Note: the PDK is modified. The flow below ran on IHP SG13G2 with a modified .lib file, in which the cells' delays, pin capacitances and power were randomly rescaled. The results are therefore not those of the original IHP SG13G2. The other PDK files (.lef, .gds, wire RC) are unchanged.

### config.mk
export PLATFORM = ihp-sg13g2
export DESIGN_NAME = mac_seq_ctrl
export DESIGN_NICKNAME = d
export VERILOG_FILES = /design/src/rtl/mac_seq_ctrl_pkg.sv /design/src/rtl/mac2.sv /design/src/rtl/mac_seq_ctrl.sv
export SDC_FILE = /design/constraint.sdc
export NUM_CORES = 1
export LEC_CHECK = 0
export BUFFER_PORTS_ARGS = -buffer_cell sg13g2_buf_4
export CORE_AREA = 24 24 155 158
export CTS_CLUSTER_DIAMETER = 120
export DETAILED_ROUTE_END_ITERATION = 6
export DIE_AREA = 0 0 179 182
export HOLD_SLACK_MARGIN = 0.02
export LIB_FILES = /design/modified/sg13g2_stdcell_typ_1p20V_25C.lib
export PLACE_DENSITY = 0.73
export SYNTH_ARGS = -nofsm -noshare
export SYNTH_HDL_FRONTEND = slang
export SYNTH_HIERARCHICAL = 1
export SYNTH_SLANG_ARGS = --single-unit
### constraint.sdc
create_clock -name clk -period 5.9 [get_ports clk]
set_clock_uncertainty 0.15 [all_clocks]
set_input_delay 0.885 -clock clk [delete_from_list [all_inputs] [get_ports clk]]
set_output_delay 0.885 -clock clk [all_outputs]
set_load 0.05 [all_outputs]
### src/rtl/mac_seq_ctrl_pkg.sv
// Shared definitions for the MAC sequencer: FSM state encoding and the
// datapath widths used by the controller and its accumulator.
package mac_seq_ctrl_pkg;

   localparam int DATA_W = 8;   // operand width
   localparam int LEN_W  = 5;   // element-count width
   localparam int ACC_W  = 13;  // accumulator / result width

   typedef enum logic [1:0] {
      IDLE  = 2'd0,
      CLEAR = 2'd1,
      RUN   = 2'd2,
      DONE  = 2'd3
   } state_t;

endpackage

### src/rtl/mac2.sv
// mac2 -- accumulator of the upper byte of an unsigned 8x8 product.
// Ports:
//   clk  rising-edge clock
//   rst  synchronous active-high clear of the accumulator
//   en   add the current product's upper byte this cycle
//   a, b unsigned operands
//   acc  running sum
module mac2
   import mac_seq_ctrl_pkg::*;
(
   input  logic              clk,
   input  logic              rst,
   input  logic              en,
   input  logic [DATA_W-1:0] a,
   input  logic [DATA_W-1:0] b,
   output logic [ACC_W-1:0]  acc
);

   // Truncate the full product to its upper byte (floor of a*b/256).
   function automatic logic [DATA_W-1:0] prod_hi(input logic [DATA_W-1:0] x,
                                                 input logic [DATA_W-1:0] y);
      logic [2*DATA_W-1:0] p;
      p = {{DATA_W{1'b0}}, x} * {{DATA_W{1'b0}}, y};
      return p[2*DATA_W-1:DATA_W];
   endfunction

   logic [ACC_W-1:0] acc_p0;

   // Stage 0: accumulate; 31 * 254 fits in ACC_W bits, so no wrap is possible.
   always_ff @(posedge clk) begin
      if (rst) begin
         acc_p0 <= '0;
      end else if (en) begin
         acc_p0 <= acc_p0 + {{(ACC_W-DATA_W){1'b0}}, prod_hi(a, b)};
      end
   end

   assign acc = acc_p0;

endmodule

### src/rtl/mac_seq_ctrl.sv
// mac_seq_ctrl -- sequences a dot-product-style run over len elements of two
// operand memories that share one read address, accumulating the upper byte
// of each product in mac2 and reporting the sum with a one-cycle done pulse.
// Ports:
//   clk, rst          clock, synchronous active-high reset
//   start, len        run request (sampled in IDLE) and element count
//   rd_en, addr       operand-memory read strobe and address
//   rdata_a, rdata_b  read data, valid the cycle after rd_en
//   busy              high whenever not IDLE
//   done              one-cycle completion pulse
//   result            final sum, held until the next done
module mac_seq_ctrl
   import mac_seq_ctrl_pkg::*;
#(
   parameter int ADDR_W = 5
)(
   input  logic              clk,
   input  logic              rst,
   input  logic              start,
   input  logic [LEN_W-1:0]  len,
   output logic              rd_en,
   output logic [ADDR_W-1:0] addr,
   input  logic [DATA_W-1:0] rdata_a,
   input  logic [DATA_W-1:0] rdata_b,
   output logic              busy,
   output logic              done,
   output logic [ACC_W-1:0]  result
);

   state_t             state, state_nxt;
   logic [LEN_W-1:0]   len_q;
   logic [LEN_W-1:0]   idx;
   logic [LEN_W:0]     idx_inc;
   logic               last;
   logic               mac_clr;
   logic               mac_en;
   logic [ACC_W-1:0]   acc;
   logic [ACC_W-1:0]   result_q;

   assign idx_inc = {1'b0, idx} + (LEN_W+1)'(1);
   assign last    = (idx_inc == {1'b0, len_q});

   always_ff @(posedge clk) begin
      if (rst) begin
         state    <= IDLE;
         len_q    <= '0;
         idx      <= '0;
         result_q <= '0;
      end else begin
         state <= state_nxt;
         if (state == IDLE && start) begin
            len_q <= len;
         end
         if (state == CLEAR) begin
            idx <= '0;
         end else if (state == RUN) begin
            idx <= idx_inc[LEN_W-1:0];
         end
         if (state == DONE) begin
            result_q <= result;
         end
      end
   end

   always_comb begin
      state_nxt = state;
      rd_en     = 1'b0;
      addr      = '0;
      mac_clr   = 1'b0;
      mac_en    = 1'b0;
      busy      = 1'b1;
      done      = 1'b0;
      case (state)
         IDLE: begin
            busy = 1'b0;
            if (start) begin
               state_nxt = (len == '0) ? DONE : CLEAR;
            end
         end
         CLEAR: begin
            // Issue address 0 while the accumulator clears, so its data
            // lands exactly in the first RUN cycle.
            mac_clr   = 1'b1;
            rd_en     = 1'b1;
            state_nxt = RUN;
         end
         RUN: begin
            // Accumulate element idx while prefetching idx+1.
            mac_en = 1'b1;
            if (!last) begin
               rd_en              = 1'b1;
               addr[LEN_W-1:0]    = idx_inc[LEN_W-1:0];
            end else begin
               state_nxt = DONE;
            end
         end
         DONE: begin
            done      = 1'b1;
            state_nxt = IDLE;
         end
         default: state_nxt = IDLE;
      endcase
   end

   // Present the sum during the done cycle itself; a zero-length run never
   // cleared the accumulator, so it reports 0 explicitly.
   assign result = (state == DONE) ? ((len_q == '0) ? '0 : acc) : result_q;

   mac2 u_mac2 (
      .clk (clk),
      .rst (rst | mac_clr),
      .en  (mac_en),
      .a   (rdata_a),
      .b   (rdata_b),
      .acc (acc)
   );

endmodule

### ihp-sg13g2_excerpts/config.mk
# Excerpt of ihp-sg13g2/config.mk
# The design's config.mk overrides what is set with ?=.
export DONT_USE_CELLS += \
sg13g2_lgcp_1 \
sg13g2_sighold \
sg13g2_slgcp_1 \
sg13g2_dfrbp_2
export CORE_MARGIN ?= 17.5
export PLACE_DENSITY ?= 0.65
export MIN_ROUTING_LAYER    ?= Metal2
export MAX_ROUTING_LAYER    ?= Metal5
### ihp-sg13g2_excerpts/tech.lef
# Excerpt of ihp-sg13g2/lef/sg13g2_tech.lef
LAYER Metal1
  TYPE ROUTING ;
  DIRECTION HORIZONTAL ;
  PITCH 0.42 ;
  WIDTH 0.16 ;
END Metal1
LAYER Metal2
  TYPE ROUTING ;
  DIRECTION VERTICAL ;
  PITCH 0.48 ;
  WIDTH 0.20 ;
END Metal2
LAYER Metal3
  TYPE ROUTING ;
  DIRECTION HORIZONTAL ;
  PITCH 0.42 ;
  WIDTH 0.20 ;
END Metal3
LAYER Metal4
  TYPE ROUTING ;
  DIRECTION VERTICAL ;
  PITCH 0.48 ;
  WIDTH 0.20 ;
END Metal4
LAYER Metal5
  TYPE ROUTING ;
  DIRECTION HORIZONTAL ;
  PITCH 0.42 ;
  WIDTH 0.20 ;
END Metal5
# Excerpt of ihp-sg13g2/lef/sg13g2_stdcell.lef
SITE CoreSite
  CLASS CORE ;
  SIZE 0.48 BY 3.78 ;
END CoreSite
### ihp-sg13g2_excerpts/setRC.tcl
# Excerpt of ihp-sg13g2/setRC.tcl
# Resistance in kohm and capacitance in pF, per um of wire. Final timing uses extracted values instead.
set_layer_rc -layer Metal2 -resistance 2.53519E-03 -capacitance 1.69121E-04
set_layer_rc -layer Metal3 -resistance 1.54329E-03 -capacitance 1.82832E-04
set_layer_rc -layer Metal4 -resistance 6.31424E-04 -capacitance 1.66454E-04
set_layer_rc -layer Metal5 -resistance 6.84051E-04 -capacitance 8.57431E-05
set_wire_rc -signal -resistance 2.07259E-03 -capacitance 1.73072E-04
set_wire_rc -clock -resistance 2.48603E-03 -capacitance 1.44812E-04
### ihp-sg13g2_excerpts/modified/cells.lib
/* modified .lib (not the original values) */
/* An excerpt, not the whole library; the values are the modified ones that the flow read. It holds,
   for a selection of cell families, the type with the most total area after synthesis (run 1). It
   also covers part of the worst setup path after layout (run 1). Some of that path's arcs have
   their delay table, with only the index points near the path's slews and loads. Where several
   tables fit an arc's edges, the slowest sets its delay; tables that set no delay on this path are
   left out. Further tables are examples, with their first few index points only. Other cells,
   attributes and tables are omitted. */
/* /design/modified/sg13g2_stdcell_typ_1p20V_25C.lib (modified) */
library (sg13g2_stdcell_typ_1p20V_25C) {
  delay_model : table_lookup;
  capacitive_load_unit (1,pf);
  leakage_power_unit : "1pW";
  time_unit : "1ns";
  voltage_unit : "1V";
  nom_voltage : 1.2;
  power_lut_template (POWER_7x7ds1) {
    variable_1 : input_transition_time;
    variable_2 : total_output_net_capacitance;
  }
  lu_table_template (TIMING_DELAY_7x7ds1) {
    variable_1 : input_net_transition;
    variable_2 : total_output_net_capacitance;
  }
  power_lut_template (passive_POWER_7x1ds1) {
    variable_1 : input_transition_time;
  }
  cell (sg13g2_a21oi_1) {
    area : 9.072;
    cell_leakage_power : 105.319;
    pin (Y) {
      direction : "output";
      function : "!((A1*A2)+B1)";
    }
    pin (A1) {
      direction : "input";
      capacitance : 0.00283308;
      rise_capacitance : 0.00280676;
      fall_capacitance : 0.0028594;
    }
    pin (A2) {
      direction : "input";
      capacitance : 0.00286652;
      rise_capacitance : 0.00291007;
      fall_capacitance : 0.00282297;
    }
    pin (B1) {
      direction : "input";
      capacitance : 0.00270559;
      rise_capacitance : 0.00277187;
      fall_capacitance : 0.00263932;
    }
  }
  cell (sg13g2_a221oi_1) {
    area : 14.5152;
    pin (Y) {
      direction : "output";
      function : "!((A1*A2)+(B1*B2)+C1)";
      timing () {
        related_pin : "A2";
        timing_sense : negative_unate;
        timing_type : combinational;
        when : "(A1 * B1 * !B2 * !C1)";
        cell_rise (TIMING_DELAY_7x7ds1) {
          index_1 ("0.0186, 0.0966");
          index_2 ("0.001, 0.0234, 0.039");
          values ( \
            "0.145904, 0.391483, 0.560276", \
            "0.183132, 0.430258, 0.599305" \
          );
        }
      }
    }
    pin (A1) {
      direction : "input";
      capacitance : 0.00278856;
      rise_capacitance : 0.00276477;
      fall_capacitance : 0.00281234;
    }
    pin (A2) {
      direction : "input";
      capacitance : 0.00282232;
      rise_capacitance : 0.00286771;
      fall_capacitance : 0.00277694;
    }
    pin (B1) {
      direction : "input";
      capacitance : 0.00274906;
      rise_capacitance : 0.00274124;
      fall_capacitance : 0.00275688;
    }
    pin (B2) {
      direction : "input";
      capacitance : 0.00283935;
      rise_capacitance : 0.00290013;
      fall_capacitance : 0.00277858;
    }
    pin (C1) {
      direction : "input";
      capacitance : 0.00268455;
      rise_capacitance : 0.00275737;
      fall_capacitance : 0.00261172;
    }
  }
  cell (sg13g2_and2_1) {
    area : 9.072;
    cell_leakage_power : 138.986;
    pin (X) {
      direction : "output";
      function : "(A*B)";
      timing () {
        related_pin : "A";
        timing_sense : positive_unate;
        timing_type : combinational;
        cell_rise (TIMING_DELAY_7x7ds1) {
          index_1 ("0.0186, 0.0966");
          index_2 ("0.001, 0.0234, 0.039");
          values ( \
            "0.106076, 0.216131, 0.286056", \
            "0.15758, 0.269192, 0.338995" \
          );
        }
      }
    }
    pin (A) {
      direction : "input";
      capacitance : 0.00185607;
      rise_capacitance : 0.00185739;
      fall_capacitance : 0.00185474;
    }
    pin (B) {
      direction : "input";
      capacitance : 0.00185137;
      rise_capacitance : 0.00189033;
      fall_capacitance : 0.0018124;
    }
  }
  cell (sg13g2_buf_1) {
    area : 7.2576;
    cell_leakage_power : 169.888;
    pin (X) {
      direction : "output";
      function : "A";
      timing () {
        related_pin : "A";
        timing_sense : positive_unate;
        timing_type : combinational;
        cell_fall (TIMING_DELAY_7x7ds1) {
          index_1 ("0.0186, 0.0966");
          index_2 ("0.001, 0.0234, 0.039, 0.0648");
          values ( \
            "0.0458475, 0.0938652, 0.124213, 0.174146", \
            "0.0743687, 0.123658, 0.154064, 0.204037" \
          );
        }
      }
    }
    pin (A) {
      direction : "input";
      capacitance : 0.00196915;
      rise_capacitance : 0.00199468;
      fall_capacitance : 0.00194362;
    }
  }
  cell (sg13g2_dfrbpq_1) {
    area : 48.9888;
    cell_leakage_power : 382.887;
    pin (Q) {
      direction : "output";
      function : "IQ";
      timing () {
        related_pin : "CLK";
        timing_sense : non_unate;
        timing_type : rising_edge;
        cell_rise (TIMING_DELAY_7x7ds1) {
          index_1 ("0.0186, 0.0966, 0.174");
          index_2 ("0.001, 0.0234");
          values ( \
            "0.250099, 0.35449", \
            "0.310213, 0.415523", \
            "0.351283, 0.4564" \
          );
        }
      }
    }
    pin (CLK) {
      direction : "input";
      capacitance : 0.00232653;
      rise_capacitance : 0.00249425;
      fall_capacitance : 0.00213085;
      internal_power () {
        rise_power (passive_POWER_7x1ds1) {
          index_1 ("0.0186, 0.0966");
          values ( \
            "0.0129248, 0.0124728" \
          );
        }
      }
    }
    pin (D) {
      direction : "input";
      capacitance : 0.00119248;
      rise_capacitance : 0.00118401;
      fall_capacitance : 0.00120096;
    }
    pin (RESET_B) {
      direction : "input";
      capacitance : 0.00427279;
      rise_capacitance : 0.00428114;
      fall_capacitance : 0.00426584;
    }
    ff (IQ,IQN) {
      clear : "RESET_B'";
      clocked_on : "CLK";
      next_state : "D";
    }
  }
  cell (sg13g2_inv_1) {
    area : 5.4432;
    cell_leakage_power : 50.4026;
    pin (Y) {
      direction : "output";
      function : "!(A)";
      timing () {
        related_pin : "A";
        timing_sense : negative_unate;
        timing_type : combinational;
        cell_rise (TIMING_DELAY_7x7ds1) {
          index_1 ("0.0186, 0.0966, 0.174");
          index_2 ("0.001, 0.0234, 0.039");
          values ( \
            "0.0308471, 0.127345, 0.192206", \
            "0.0597501, 0.191068, 0.258513", \
            "0.074189, 0.241545, 0.316856" \
          );
        }
      }
    }
    pin (A) {
      direction : "input";
      capacitance : 0.00229396;
      rise_capacitance : 0.00233536;
      fall_capacitance : 0.00225257;
    }
  }
  cell (sg13g2_mux2_1) {
    area : 18.144;
    cell_leakage_power : 238.949;
    pin (X) {
      direction : "output";
      function : "(!S*A0)+(S*A1)";
      timing () {
        related_pin : "A0";
        timing_sense : positive_unate;
        timing_type : combinational;
        cell_rise (TIMING_DELAY_7x7ds1) {
          index_1 ("0.0186, 0.0966");
          index_2 ("0.001, 0.0234, 0.039");
          values ( \
            "0.0816506, 0.154637, 0.200513", \
            "0.118354, 0.191684, 0.23766" \
          );
        }
      }
    }
    pin (A0) {
      direction : "input";
      capacitance : 0.00225225;
      rise_capacitance : 0.00228664;
      fall_capacitance : 0.00221784;
    }
    pin (A1) {
      direction : "input";
      capacitance : 0.00233653;
      rise_capacitance : 0.00237079;
      fall_capacitance : 0.00230228;
    }
    pin (S) {
      direction : "input";
      capacitance : 0.00409075;
      rise_capacitance : 0.00412824;
      fall_capacitance : 0.00405326;
    }
  }
  cell (sg13g2_nand2_1) {
    area : 7.2576;
    cell_leakage_power : 101.557;
    pin (Y) {
      direction : "output";
      function : "!(A*B)";
      internal_power () {
        related_pin : "B";
        rise_power (POWER_7x7ds1) {
          index_1 ("0.0186, 0.0966");
          index_2 ("0.001, 0.0234");
          values ( \
            "0.00234014, 0.00251714", \
            "0.00215713, 0.00235383" \
          );
        }
      }
    }
    pin (A) {
      direction : "input";
      capacitance : 0.00219331;
      rise_capacitance : 0.00222501;
      fall_capacitance : 0.00216161;
    }
    pin (B) {
      direction : "input";
      capacitance : 0.00226337;
      rise_capacitance : 0.00235298;
      fall_capacitance : 0.00217375;
    }
  }
  cell (sg13g2_nand4_1) {
    area : 10.8864;
    pin (Y) {
      direction : "output";
      function : "!(A*B*C*D)";
      timing () {
        related_pin : "C";
        timing_sense : negative_unate;
        timing_type : combinational;
        cell_fall (TIMING_DELAY_7x7ds1) {
          index_1 ("0.0186, 0.0966, 0.174");
          index_2 ("0.001, 0.0234");
          values ( \
            "0.120368, 0.390813", \
            "0.159357, 0.436395", \
            "0.1866, 0.476018" \
          );
        }
      }
    }
    pin (A) {
      direction : "input";
      capacitance : 0.00218198;
      rise_capacitance : 0.00220588;
      fall_capacitance : 0.00215808;
    }
    pin (B) {
      direction : "input";
      capacitance : 0.00228786;
      rise_capacitance : 0.0023613;
      fall_capacitance : 0.0022144;
    }
    pin (C) {
      direction : "input";
      capacitance : 0.00230209;
      rise_capacitance : 0.0023852;
      fall_capacitance : 0.00221899;
    }
    pin (D) {
      direction : "input";
      capacitance : 0.0022795;
      rise_capacitance : 0.00237217;
      fall_capacitance : 0.00218684;
    }
  }
  cell (sg13g2_nor2_1) {
    area : 7.2576;
    cell_leakage_power : 90.3866;
    pin (Y) {
      direction : "output";
      function : "!(A+B)";
    }
    pin (A) {
      direction : "input";
      capacitance : 0.0022197;
      rise_capacitance : 0.00219889;
      fall_capacitance : 0.0022405;
    }
    pin (B) {
      direction : "input";
      capacitance : 0.00213091;
      rise_capacitance : 0.00218472;
      fall_capacitance : 0.0020771;
    }
  }
  cell (sg13g2_nor4_2) {
    area : 21.7728;
    pin (Y) {
      direction : "output";
      function : "!(A+B+C+D)";
      timing () {
        related_pin : "B";
        timing_sense : negative_unate;
        timing_type : combinational;
        cell_fall (TIMING_DELAY_7x7ds1) {
          index_1 ("0.0966, 0.174, 0.3294");
          index_2 ("0.001, 0.0468");
          values ( \
            "0.0735088, 0.159436", \
            "0.0966214, 0.204567", \
            "0.128146, 0.273641" \
          );
        }
      }
    }
    pin (A) {
      direction : "input";
      capacitance : 0.00420398;
      rise_capacitance : 0.00415542;
      fall_capacitance : 0.00425254;
    }
    pin (B) {
      direction : "input";
      capacitance : 0.00417353;
      rise_capacitance : 0.00416086;
      fall_capacitance : 0.00418619;
    }
    pin (C) {
      direction : "input";
      capacitance : 0.0041406;
      rise_capacitance : 0.00416111;
      fall_capacitance : 0.0041201;
    }
    pin (D) {
      direction : "input";
      capacitance : 0.0040398;
      rise_capacitance : 0.00417464;
      fall_capacitance : 0.00390496;
    }
  }
  cell (sg13g2_o21ai_1) {
    area : 9.072;
    cell_leakage_power : 191.226;
    pin (Y) {
      direction : "output";
      function : "!((A1+A2)*B1)";
      timing () {
        related_pin : "B1";
        timing_sense : negative_unate;
        timing_type : combinational;
        when : "(!A1 * A2)";
        cell_rise (TIMING_DELAY_7x7ds1) {
          index_1 ("0.0966, 0.174, 0.3294, 0.6408");
          index_2 ("0.001, 0.0234, 0.039");
          values ( \
            "0.0679891, 0.200268, 0.272926", \
            "0.0850167, 0.249492, 0.328101", \
            "0.10915, 0.328543, 0.424228", \
            "0.141137, 0.446436, 0.57346" \
          );
        }
      }
    }
    pin (A1) {
      direction : "input";
      capacitance : 0.00252866;
      rise_capacitance : 0.00259813;
      fall_capacitance : 0.00245919;
    }
    pin (A2) {
      direction : "input";
      capacitance : 0.00250545;
      rise_capacitance : 0.00264566;
      fall_capacitance : 0.00236525;
    }
    pin (B1) {
      direction : "input";
      capacitance : 0.00240722;
      rise_capacitance : 0.00247472;
      fall_capacitance : 0.00233973;
    }
  }
  cell (sg13g2_or2_1) {
    area : 9.072;
    cell_leakage_power : 137.874;
    pin (X) {
      direction : "output";
      function : "(A+B)";
      timing () {
        related_pin : "B";
        timing_sense : positive_unate;
        timing_type : combinational;
        cell_rise (TIMING_DELAY_7x7ds1) {
          index_1 ("0.174, 0.3294, 0.6408");
          index_2 ("0.001, 0.0234");
          values ( \
            "0.157378, 0.255439", \
            "0.200636, 0.303763", \
            "0.259646, 0.374153" \
          );
        }
      }
    }
    pin (A) {
      direction : "input";
      capacitance : 0.00254281;
      rise_capacitance : 0.00253308;
      fall_capacitance : 0.00255254;
    }
    pin (B) {
      direction : "input";
      capacitance : 0.00236603;
      rise_capacitance : 0.00241943;
      fall_capacitance : 0.00231263;
    }
  }
  cell (sg13g2_tiehi) {
    area : 7.2576;
    cell_leakage_power : 77.2279;
    pin (L_HI) {
      direction : "output";
      function : "1";
    }
  }
  cell (sg13g2_xnor2_1) {
    area : 14.5152;
    cell_leakage_power : 138.285;
    pin (Y) {
      direction : "output";
      function : "!(A^B)";
      internal_power () {
        related_pin : "B";
        rise_power (POWER_7x7ds1) {
          index_1 ("0.0186, 0.0966, 0.174");
          index_2 ("0.001, 0.0234, 0.039");
          values ( \
            "0.00652282, 0.00649571, 0.00634773", \
            "0.00624633, 0.0063756, 0.00634418", \
            "0.0062509, 0.00638703, 0.00634194" \
          );
        }
      }
    }
    pin (A) {
      direction : "input";
      capacitance : 0.00584666;
      rise_capacitance : 0.00588118;
      fall_capacitance : 0.00581214;
    }
    pin (B) {
      direction : "input";
      capacitance : 0.00529184;
      rise_capacitance : 0.00531399;
      fall_capacitance : 0.00526969;
    }
  }
  cell (sg13g2_xor2_1) {
    area : 14.5152;
    pin (X) {
      direction : "output";
      function : "(A^B)";
      timing () {
        related_pin : "A";
        timing_sense : positive_unate;
        timing_type : combinational;
        when : "!B";
        cell_rise (TIMING_DELAY_7x7ds1) {
          index_1 ("0.0186, 0.0966");
          index_2 ("0.001, 0.0234");
          values ( \
            "0.0926677, 0.265276", \
            "0.140226, 0.311959" \
          );
        }
      }
    }
    pin (A) {
      direction : "input";
      capacitance : 0.00597508;
      rise_capacitance : 0.0060462;
      fall_capacitance : 0.00590396;
    }
    pin (B) {
      direction : "input";
      capacitance : 0.00534103;
      rise_capacitance : 0.00542544;
      fall_capacitance : 0.00525663;
    }
  }
}
(results with the modified .lib)
# ---- The excerpt's cells in the synthesized netlist (run 1)
# cell n total_area_um2
set synth_cells_by_type {}
lappend synth_cells_by_type {dfrbpq_1 38 1861.6}
lappend synth_cells_by_type {xnor2_1 69 1001.5}
lappend synth_cells_by_type {nand2_1 108 783.8}
lappend synth_cells_by_type {o21ai_1 65 589.7}
lappend synth_cells_by_type {nor2_1 55 399.2}
lappend synth_cells_by_type {xor2_1 27 391.9}
lappend synth_cells_by_type {a21oi_1 42 381.0}
lappend synth_cells_by_type {mux2_1 17 308.4}
lappend synth_cells_by_type {buf_1 32 232.2}
lappend synth_cells_by_type {nand4_1 19 206.8}
lappend synth_cells_by_type {or2_1 22 199.6}
lappend synth_cells_by_type {a221oi_1 13 188.7}
lappend synth_cells_by_type {and2_1 18 163.3}
lappend synth_cells_by_type {inv_1 15 81.6}
lappend synth_cells_by_type {nor4_2 3 65.3}
lappend synth_cells_by_type {tiehi 2 14.5}
lappend synth_cells_by_type {{types not in the excerpt (24)} 202 2385.2}
lappend synth_cells_by_type {{all cells} 747 9254.5}

# ---- Cell delays on the worst setup path of the routed design (run 1)
# Loads are pin plus wire capacitance. Wire resistance can move a delay away from a plain table lookup.
dict set report layout_path_start {
  path_kind {input-to-reg}
  input_arrival_ns 0.8850
}
# cell pins edges wire_delay_in_ns input_slew_ns output_load_pF cell_delay_ns out_arrival_ns
set layout_arcs {}
lappend layout_arcs {buf_4 {A to X} {rise to rise} 0.0001 0.0002 0.0193 0.0660 0.9511}
lappend layout_arcs {buf_1 {A to X} {rise to rise} 0.0002 0.0302 0.0178 0.0904 1.0416}
lappend layout_arcs {and2_1 {A to X} {rise to rise} 0.0000 0.0697 0.0112 0.1905 1.2322}
lappend layout_arcs {xor2_1 {A to X} {rise to rise} 0.0001 0.0922 0.0150 0.2447 1.4770}
lappend layout_arcs {xnor2_1 {A to Y} {rise to rise} 0.0002 0.1918 0.0028 0.1734 1.6505}
lappend layout_arcs {buf_2 {A to X} {rise to rise} 0.0000 0.1201 0.0146 0.1062 1.7567}
lappend layout_arcs {nand4_1 {B to Y} {rise to fall} 0.0002 0.0378 0.0104 0.2323 1.9892}
lappend layout_arcs {and3_1 {A to X} {fall to fall} 0.0001 0.2304 0.0072 0.2330 2.2224}
lappend layout_arcs {or3_1 {C to X} {fall to fall} 0.0001 0.0619 0.0028 0.1968 2.4192}
lappend layout_arcs {nand3_1 {C to Y} {fall to rise} 0.0000 0.0492 0.0140 0.1272 2.5465}
lappend layout_arcs {a221oi_1 {A2 to Y} {rise to fall} 0.0002 0.1187 0.0085 0.1611 2.7077}
lappend layout_arcs {or4_1 {A to X} {fall to fall} 0.0001 0.1563 0.0172 0.4239 3.1317}
lappend layout_arcs {a221oi_1 {B2 to Y} {fall to rise} 0.0002 0.1311 0.0150 0.3364 3.4682}
lappend layout_arcs {nand3b_1 {A_N to Y} {rise to rise} 0.0002 0.3058 0.0057 0.2270 3.6954}
lappend layout_arcs {nand4_1 {C to Y} {rise to fall} 0.0000 0.0771 0.0030 0.1748 3.8703}
lappend layout_arcs {o21ai_1 {B1 to Y} {fall to rise} 0.0000 0.1951 0.0088 0.1484 4.0187}
lappend layout_arcs {or2_1 {B to X} {rise to rise} 0.0001 0.1875 0.0034 0.1716 4.1904}
lappend layout_arcs {nand4_1 {D to Y} {rise to fall} 0.0000 0.0445 0.0028 0.1616 4.3520}
lappend layout_arcs {buf_2 {A to X} {fall to fall} 0.0000 0.1447 0.0157 0.1153 4.4673}
lappend layout_arcs {a221oi_1 {A2 to Y} {fall to rise} 0.0002 0.0345 0.0063 0.2116 4.6792}
lappend layout_arcs {nor4_2 {B to Y} {rise to fall} 0.0001 0.1852 0.0054 0.1095 4.7887}
lappend layout_arcs {buf_1 {A to X} {fall to fall} 0.0000 0.0716 0.0316 0.1300 4.9188}
lappend layout_arcs {or3_1 {B to X} {fall to fall} 0.0003 0.0902 0.0085 0.2617 5.1808}
lappend layout_arcs {a21oi_2 {A2 to Y} {fall to rise} 0.0001 0.0750 0.0027 0.0936 5.2744}
dict set report layout_path_end {
  t_arrival_ns 5.2745
  required_time_ns 5.7305
  slack_ns 0.4560
}

(results with the modified .lib)
==> results of run 1 <==
-- routing by layer --
metal	routed length [um]	GRT usage, %	up-vias
Metal1	-	-	2737
Metal5	0	0	-
Metal3	7280	10.4	87
Metal4	373	0	0
Metal2	9070	17.3	2254
-- worst paths after layout --
check / cells after the start / from / slack, ns / end
worst min-delay path: 2 / u_mac2/acc[2] / 0.37 / u_mac2/acc[2]
worst min register to register: 2 / u_mac2/acc[2] / 0.37 / u_mac2/acc[2]
worst max-delay path: 24 / rdata_a[0] / 0.46 / u_mac2/acc[10]
worst max register to register: 13 / u_mac2/acc[0] / 2.96 / u_mac2/acc[10]
-- cell usage in the layout, fill, tap and decap left out --
master    count
nand2_1     107
xnor2_1      69
o21ai_1      65
nor2_1       55
buf_1        55
buf_4        53
a21oi_1      42
dfrbpq_1     38
tiehi        38
nor2b_1      30
xor2_1       27
or2_1        22
a22oi_1      20
a21o_1       20
nand4_1      19
and2_1       18
nand3_1      17
nand2b_1     17
inv_1        17
mux2_1       17
a221oi_1     13
or3_1        12
nor3_1        9
and4_1        8
and3_1        8
buf_2         8
a21oi_2       7
nand3b_1      7
nand2_2       6
nor4_2        4
or4_1         4
nor4_1        3
inv_2         2
nor3_2        2
nand2b_2      1
mux2_2        1
and3_2        1
and2_2        1
-- state kept, by name, summed over array words and instances (netlist names) --
signal	count
result_q	13
u_mac2/acc	13
idx	5
state	2
len_q	5
-- metrics by stage --
step	hold WS, ns	utilization (%)	TNS, ns
global route	0.421	60.3	-0.147
CTS	0.382	59.3	0
detailed placement	0.365	58.5	-0.0724
floorplan	0.325	-	0
global placement	0.356	58.5	0
finish	0.371	60.3	0
-- where the power goes --
part	internal, W	switching, W
clock	0.0000600	0.0000509
sequential	0.000428	0.00000874
combinational	0.000225	0.000270
-- cell type report --
class | instances | area [um^2]
clock buffers | 9 | 131
multi-input cells | 632 | 6640
repair buffers | 107 | 1110
clock inverters | 2 | 10.9
fillers | 930 | 6660
flip-flops and latches | 38 | 1860
inverters | 17 | 96.2
tie cells | 38 | 276
-- cell families after synthesis --
kind of cell | count (synthesis) | share of synthesized area (%)
other | 2 | 0.157
buffers and inverters | 75 | 8.20
and+or+nand+nor | 351 | 34.2
AOI/OAI and AO/OA | 167 | 18.7
muxes | 18 | 3.55
xor gates and xnor gates | 96 | 15.1
DFF | 38 | 20.1
-- repair_timing --
action | in CTS | in global routing
resized for setup | 0 | 2
setup buffers | 0 | 20
hold buffers | 0 | 0
endpoints found under the setup margin | 0 | 7
-- tightest hold or removal path, cell delays in order, from the launching register on --
cell and delay (ns):
dfrbpq_1 0.31, xnor2_1 0.12, nor2_1 0.04
==> reports/metrics.yaml, run 1 <==
yosysUniqueCellTypes: 40
wire_per_inst_um: 19.8
cts_buffer_depth: 2
critPathMaxStageDelay_ns: 0.42
gp_congestion: 0.507
ys_ff_latch: 38
cap_viol_max_count: 0
drt-vias-per-instance: 6.02
cpMaxStageDelayCell: "or4_1"
track_usage_pct: 6.76
crit_arrival_ns: 5.27
cp-start-kind: "input pin"
worstHoldPathType: "flop to flop"
crit_buf_inv: 5
peakVddDrop_uv: 1580
grt_start_max_net_pins: 9
drc: 0
final_cells: 843
fin_ws_ns: 0.456
postRouteAntennaNets: 0
cts-buffers-inserted: 9
slew_headroom_pct: 82.9
hpwl_mm: 13.7
crit_required_ns: 5.73
min_period_over_period_pct: 92.3
ys_top_cells_by_area: "dfrbpq_1 (20%), xnor2_1 (11%), nand2_1 (8.5%)"
clock_sinks: 38
die_h_um: 182
fp.coreArea_um2: 16800
clkTransAtPathRegs_ns: 0.03
setup_viol: 0
first_pass_iters: 4
area_delta_synth_final_pct: 9.35
end_kind: "flop"
grt_pass1_wl_mm: 27.3
root_buffer: "buf_4"
syn_inst: 747
synth_ff_type: "dfrbpq_1"
final_hold_viol_count: 0
initial_core_util_pct: 55.2
placed_cells: 812
nets: 867
tightest_slew_ns: 0.428
routed-via-count: 5078
yosys.area.top_type_share_pct: 20.1
status: "finished, final reports clean"
floorplan.die_area_um2: 32600
syn-cell-area_um2: 9260
fp.dieW_um: 179
p_total_w: 0.00104
final_area_um2: 10100
grt_pass1_vias: 4861
synth_largest_area_cell: "dfrbpq_1"
n_tap_cell: 0
maxSlewViolCount: 0
place_area_um2: 9810
grt.overflow.total: 0
cts_tree: "done"
io_buffers: 44
syn_avg_cell_area_um2: 12.4
power.density_nw_per_um2: 103
drt_iter0_markers: 297
place_ws_ns: -0.0320
num_rows: 34
path_delay_family: "simple AND/OR/NAND/NOR gates"
wirelength_mm: 16.7
yosys_warnings: 4
drive_gt1_share_pct: 10.2
synth_common_cells: "nand2_1 (108), xnor2_1 (69), o21ai_1 (65), nor2_1 (55), a21oi_1 (42)"
ctsHtreeMaxLevel: 3
ys_seq_area_share_pct: 20.1
min_period_ns: 5.44
diodes: 0
clock_latency_ns: 0.18
cp_cell_sequence: "buf_4 > buf_1 > and2_1 > xor2_1 > xnor2_1 > buf_2 > nand4_1 > and3_1 > or3_1 > nand3_1 > a221oi_1 > or4_1 > a221oi_1 > nand3b_1 > nand4_1 > o21ai_1 > or2_1 > nand4_1 > buf_2 > a221oi_1 > nor4_2 > buf_1 > or3_1 > a21oi_2"
power.leakage_nw: 588
path_class: "input pin to flop"
drv_fanout: 0
fmax_mhz: 184
pin_count: 45
worstPathMaxFanout: 8
yosysMostFrequentCell: "nand2_1"
grt_antenna_before_repair: 0
Note: power is estimated with default switching activity, not from simulation.
==> run 2: changes to the inputs <==
--- a/config.mk
+++ b/config.mk
@@ -6,10 +6,10 @@
 export NUM_CORES = 1
 export LEC_CHECK = 0
 export BUFFER_PORTS_ARGS = -buffer_cell sg13g2_buf_4
-export CORE_AREA = 24 24 155 158
+export CORE_AREA = 25 25 156 159
 export CTS_CLUSTER_DIAMETER = 120
 export DETAILED_ROUTE_END_ITERATION = 6
-export DIE_AREA = 0 0 179 182
+export DIE_AREA = 0 0 181 184
 export HOLD_SLACK_MARGIN = 0.02
 export LIB_FILES = /design/modified/sg13g2_stdcell_typ_1p20V_25C.lib
 export PLACE_DENSITY = 0.73
(results with the modified .lib)
==> run 2 against run 1 <==
  * Sequential power about the same
  * Global-route usage about the same
  * Clock power about the same
  * First-iteration DRC count increased by 11%
  * Maximum frequency decreased by 0.69%
  * Wire length decreased by 1.1%
  * Critical path depth increased by 1
  * Highest routed layer unchanged
  * Non-clock buffer count decreased by 12
==> reports/metrics.yaml, run 2 (synthesis gave the netlist of run 1 again) <==
clock_sinks: 38  # unchanged
end_kind: "flop"  # unchanged
placed_cells: 813  # was 812
min_path_cells: 2  # unchanged
grt_pass1_wl_mm: 27.9  # was 27.3 mm
peakVddDrop_uv: 1430  # was 1580 uV
power.leakage_nw: 627  # was 588 nW
initial_core_util_pct: 53.6  # was 55.2%
gp_congestion: 0.499  # was 0.507
io_buffers: 44  # unchanged
drt_iter0_markers: 329  # was 297
critPathMostFrequentCell: "buf_1"
power.density_nw_per_um2: 102  # was 103 nW/um^2
drc: 0  # unchanged
whs_ns: 0.374  # was 0.371 ns
drv_fanout: 0  # unchanged
critPathMaxStageDelay_ns: 0.45  # was 0.42 ns
slew_headroom_pct: 82.9  # about the same
cts_tree: "done"  # unchanged
grt_start_max_net_pins: 9  # unchanged
root_buffer: "buf_4"  # unchanged
area_delta_synth_final_pct: 8.23  # was 9.35%
ff2ff_path_depth: 13  # unchanged
cp-start-kind: "input pin"  # unchanged
min_period_ns: 5.48  # was 5.44 ns
crit_required_ns: 5.73  # about the same
floorplan.die_area_um2: 33300  # was 32,600 um^2
hold_buffers: 0  # unchanged
setup-tns-final_ns: 0  # unchanged
num_rows: 35  # was 34
r2r_setup_slack_ns: 2.95  # was 2.96 ns
rsz0062_at_grt: "no"
clock_latency_ns: 0.19  # was 0.18 ns
track_usage_pct: 6.72  # was 6.76%
most-common-layout-cells: "nand2_1 (107), xnor2_1 (69), o21ai_1 (65), nor2_1 (55), buf_4 (53)"  # was nand2_1 (107), xnor2_1 (69), o21ai_1 (65), nor2_1 (55), buf_1 (55)
cts-buffers-inserted: 9  # unchanged
fp.dieW_um: 181  # was 179 um
status: "finished, final reports clean"  # unchanged
die_h_um: 184  # was 182 um
routed-via-count: 5089  # was 5,078
worstHoldPathType: "flop to flop"  # unchanged
first_pass_iters: 5  # was 4
tightest_slew_ns: 0.429  # was 0.428 ns
pin_count: 45  # unchanged
path_class: "input pin to flop"  # unchanged
crit_arrival_ns: 5.31  # was 5.27 ns
fp.coreArea_um2: 17300  # was 16,800 um^2
maxSlewViolCount: 0  # unchanged
final_hold_viol_count: 0  # unchanged
cpMaxStageDelayCell: "or4_1"  # unchanged
clkTransAtPathRegs_ns: 0.03  # about the same
fmax_mhz: 182  # was 184 MHz
setup_viol: 0  # unchanged
hpwl_mm: 13.8  # was 13.7 mm
wirelength_mm: 16.5  # was 16.7 mm
ctsHtreeMaxLevel: 3  # unchanged
final_cells: 831  # was 843
wire_per_inst_um: 19.9  # was 19.8 um
cap_viol_max_count: 0  # unchanged
diodes: 0  # unchanged
drt-vias-per-instance: 6.12  # was 6.02
nets: 855  # was 867
n_tap_cell: 0  # unchanged
grt_antenna_before_repair: 0  # unchanged
min_period_over_period_pct: 92.9  # was 92.3%
postRouteAntennaNets: 0  # unchanged
worstPathMaxFanout: 8  # unchanged
drive_gt1_share_pct: 9.87  # was 10.2%
grt.overflow.total: 0  # unchanged
grt_pass1_vias: 4966  # was 4,861
layout_commonest_cell: "nand2_1"  # unchanged
cts_buffer_depth: 2  # unchanged
[run 2: cell count changes in the layout (fill, tap and decap cells not counted), sizes merged]
cell and delta:
buf -12
[run 2: final timing paths]
kind,from,to
min,u_mac2/acc[2],u_mac2/acc[2]
min reg2reg,u_mac2/acc[2],u_mac2/acc[2]
max,rdata_b[3],u_mac2/acc[11]
max reg2reg,u_mac2/acc[0],u_mac2/acc[11]
[run 2: repair_timing]
| item | in CTS | in global routing |
|---|---|---|
| resized for setup | 0 | 1 |
| setup buffers | 0 | 7 |
| endpoints found under the setup margin | 0 | 7 |
[run 2: final cells by class]
type	count	area, um^2
clock buffers	9	131
clock inverters	2	10.9
fillers	1010	7260
inverters	17	96.2
multi-input cells	632	6620
flip-flops and latches	38	1860
tie cells	38	276
repair buffers	95	1020
[run 2: metal layers]
metal	wire, um	track usage [%]	vias up
Metal2	8980	17.8	2260
Metal3	7050	10.0	116
Metal4	516	0	0
Metal5	0	0	-
Metal1	-	-	2713
[run 2: metrics by stage]
step	utilization (%)	area [um^2]	setup WS [ns]	power (W)
floorplan	-	9520	0.971	0.000837
global placement	56.8	9820	0.332	0.000895
detailed placement	56.8	9820	0.0498	0.000910
CTS	57.7	9960	0.249	0.00102
global route	58.0	10000	0.00928	0.00110
finish	58.0	10000	0.418	0.00103
[run 2: critical path: cells and delay by family]
family / cells / cell delay (ns)
AND/OR/NAND/NOR: 11 / 2.38
XOR/XNOR: 2 / 0.48
AO/OA/AOI/OAI: 6 / 0.87
buffers and inverters: 6 / 0.70
[run 2: report_power, final]
part	switching [W]	internal, W
combinational	0.000263	0.000213
sequential	0.00000875	0.000428
clock	0.0000518	0.0000600
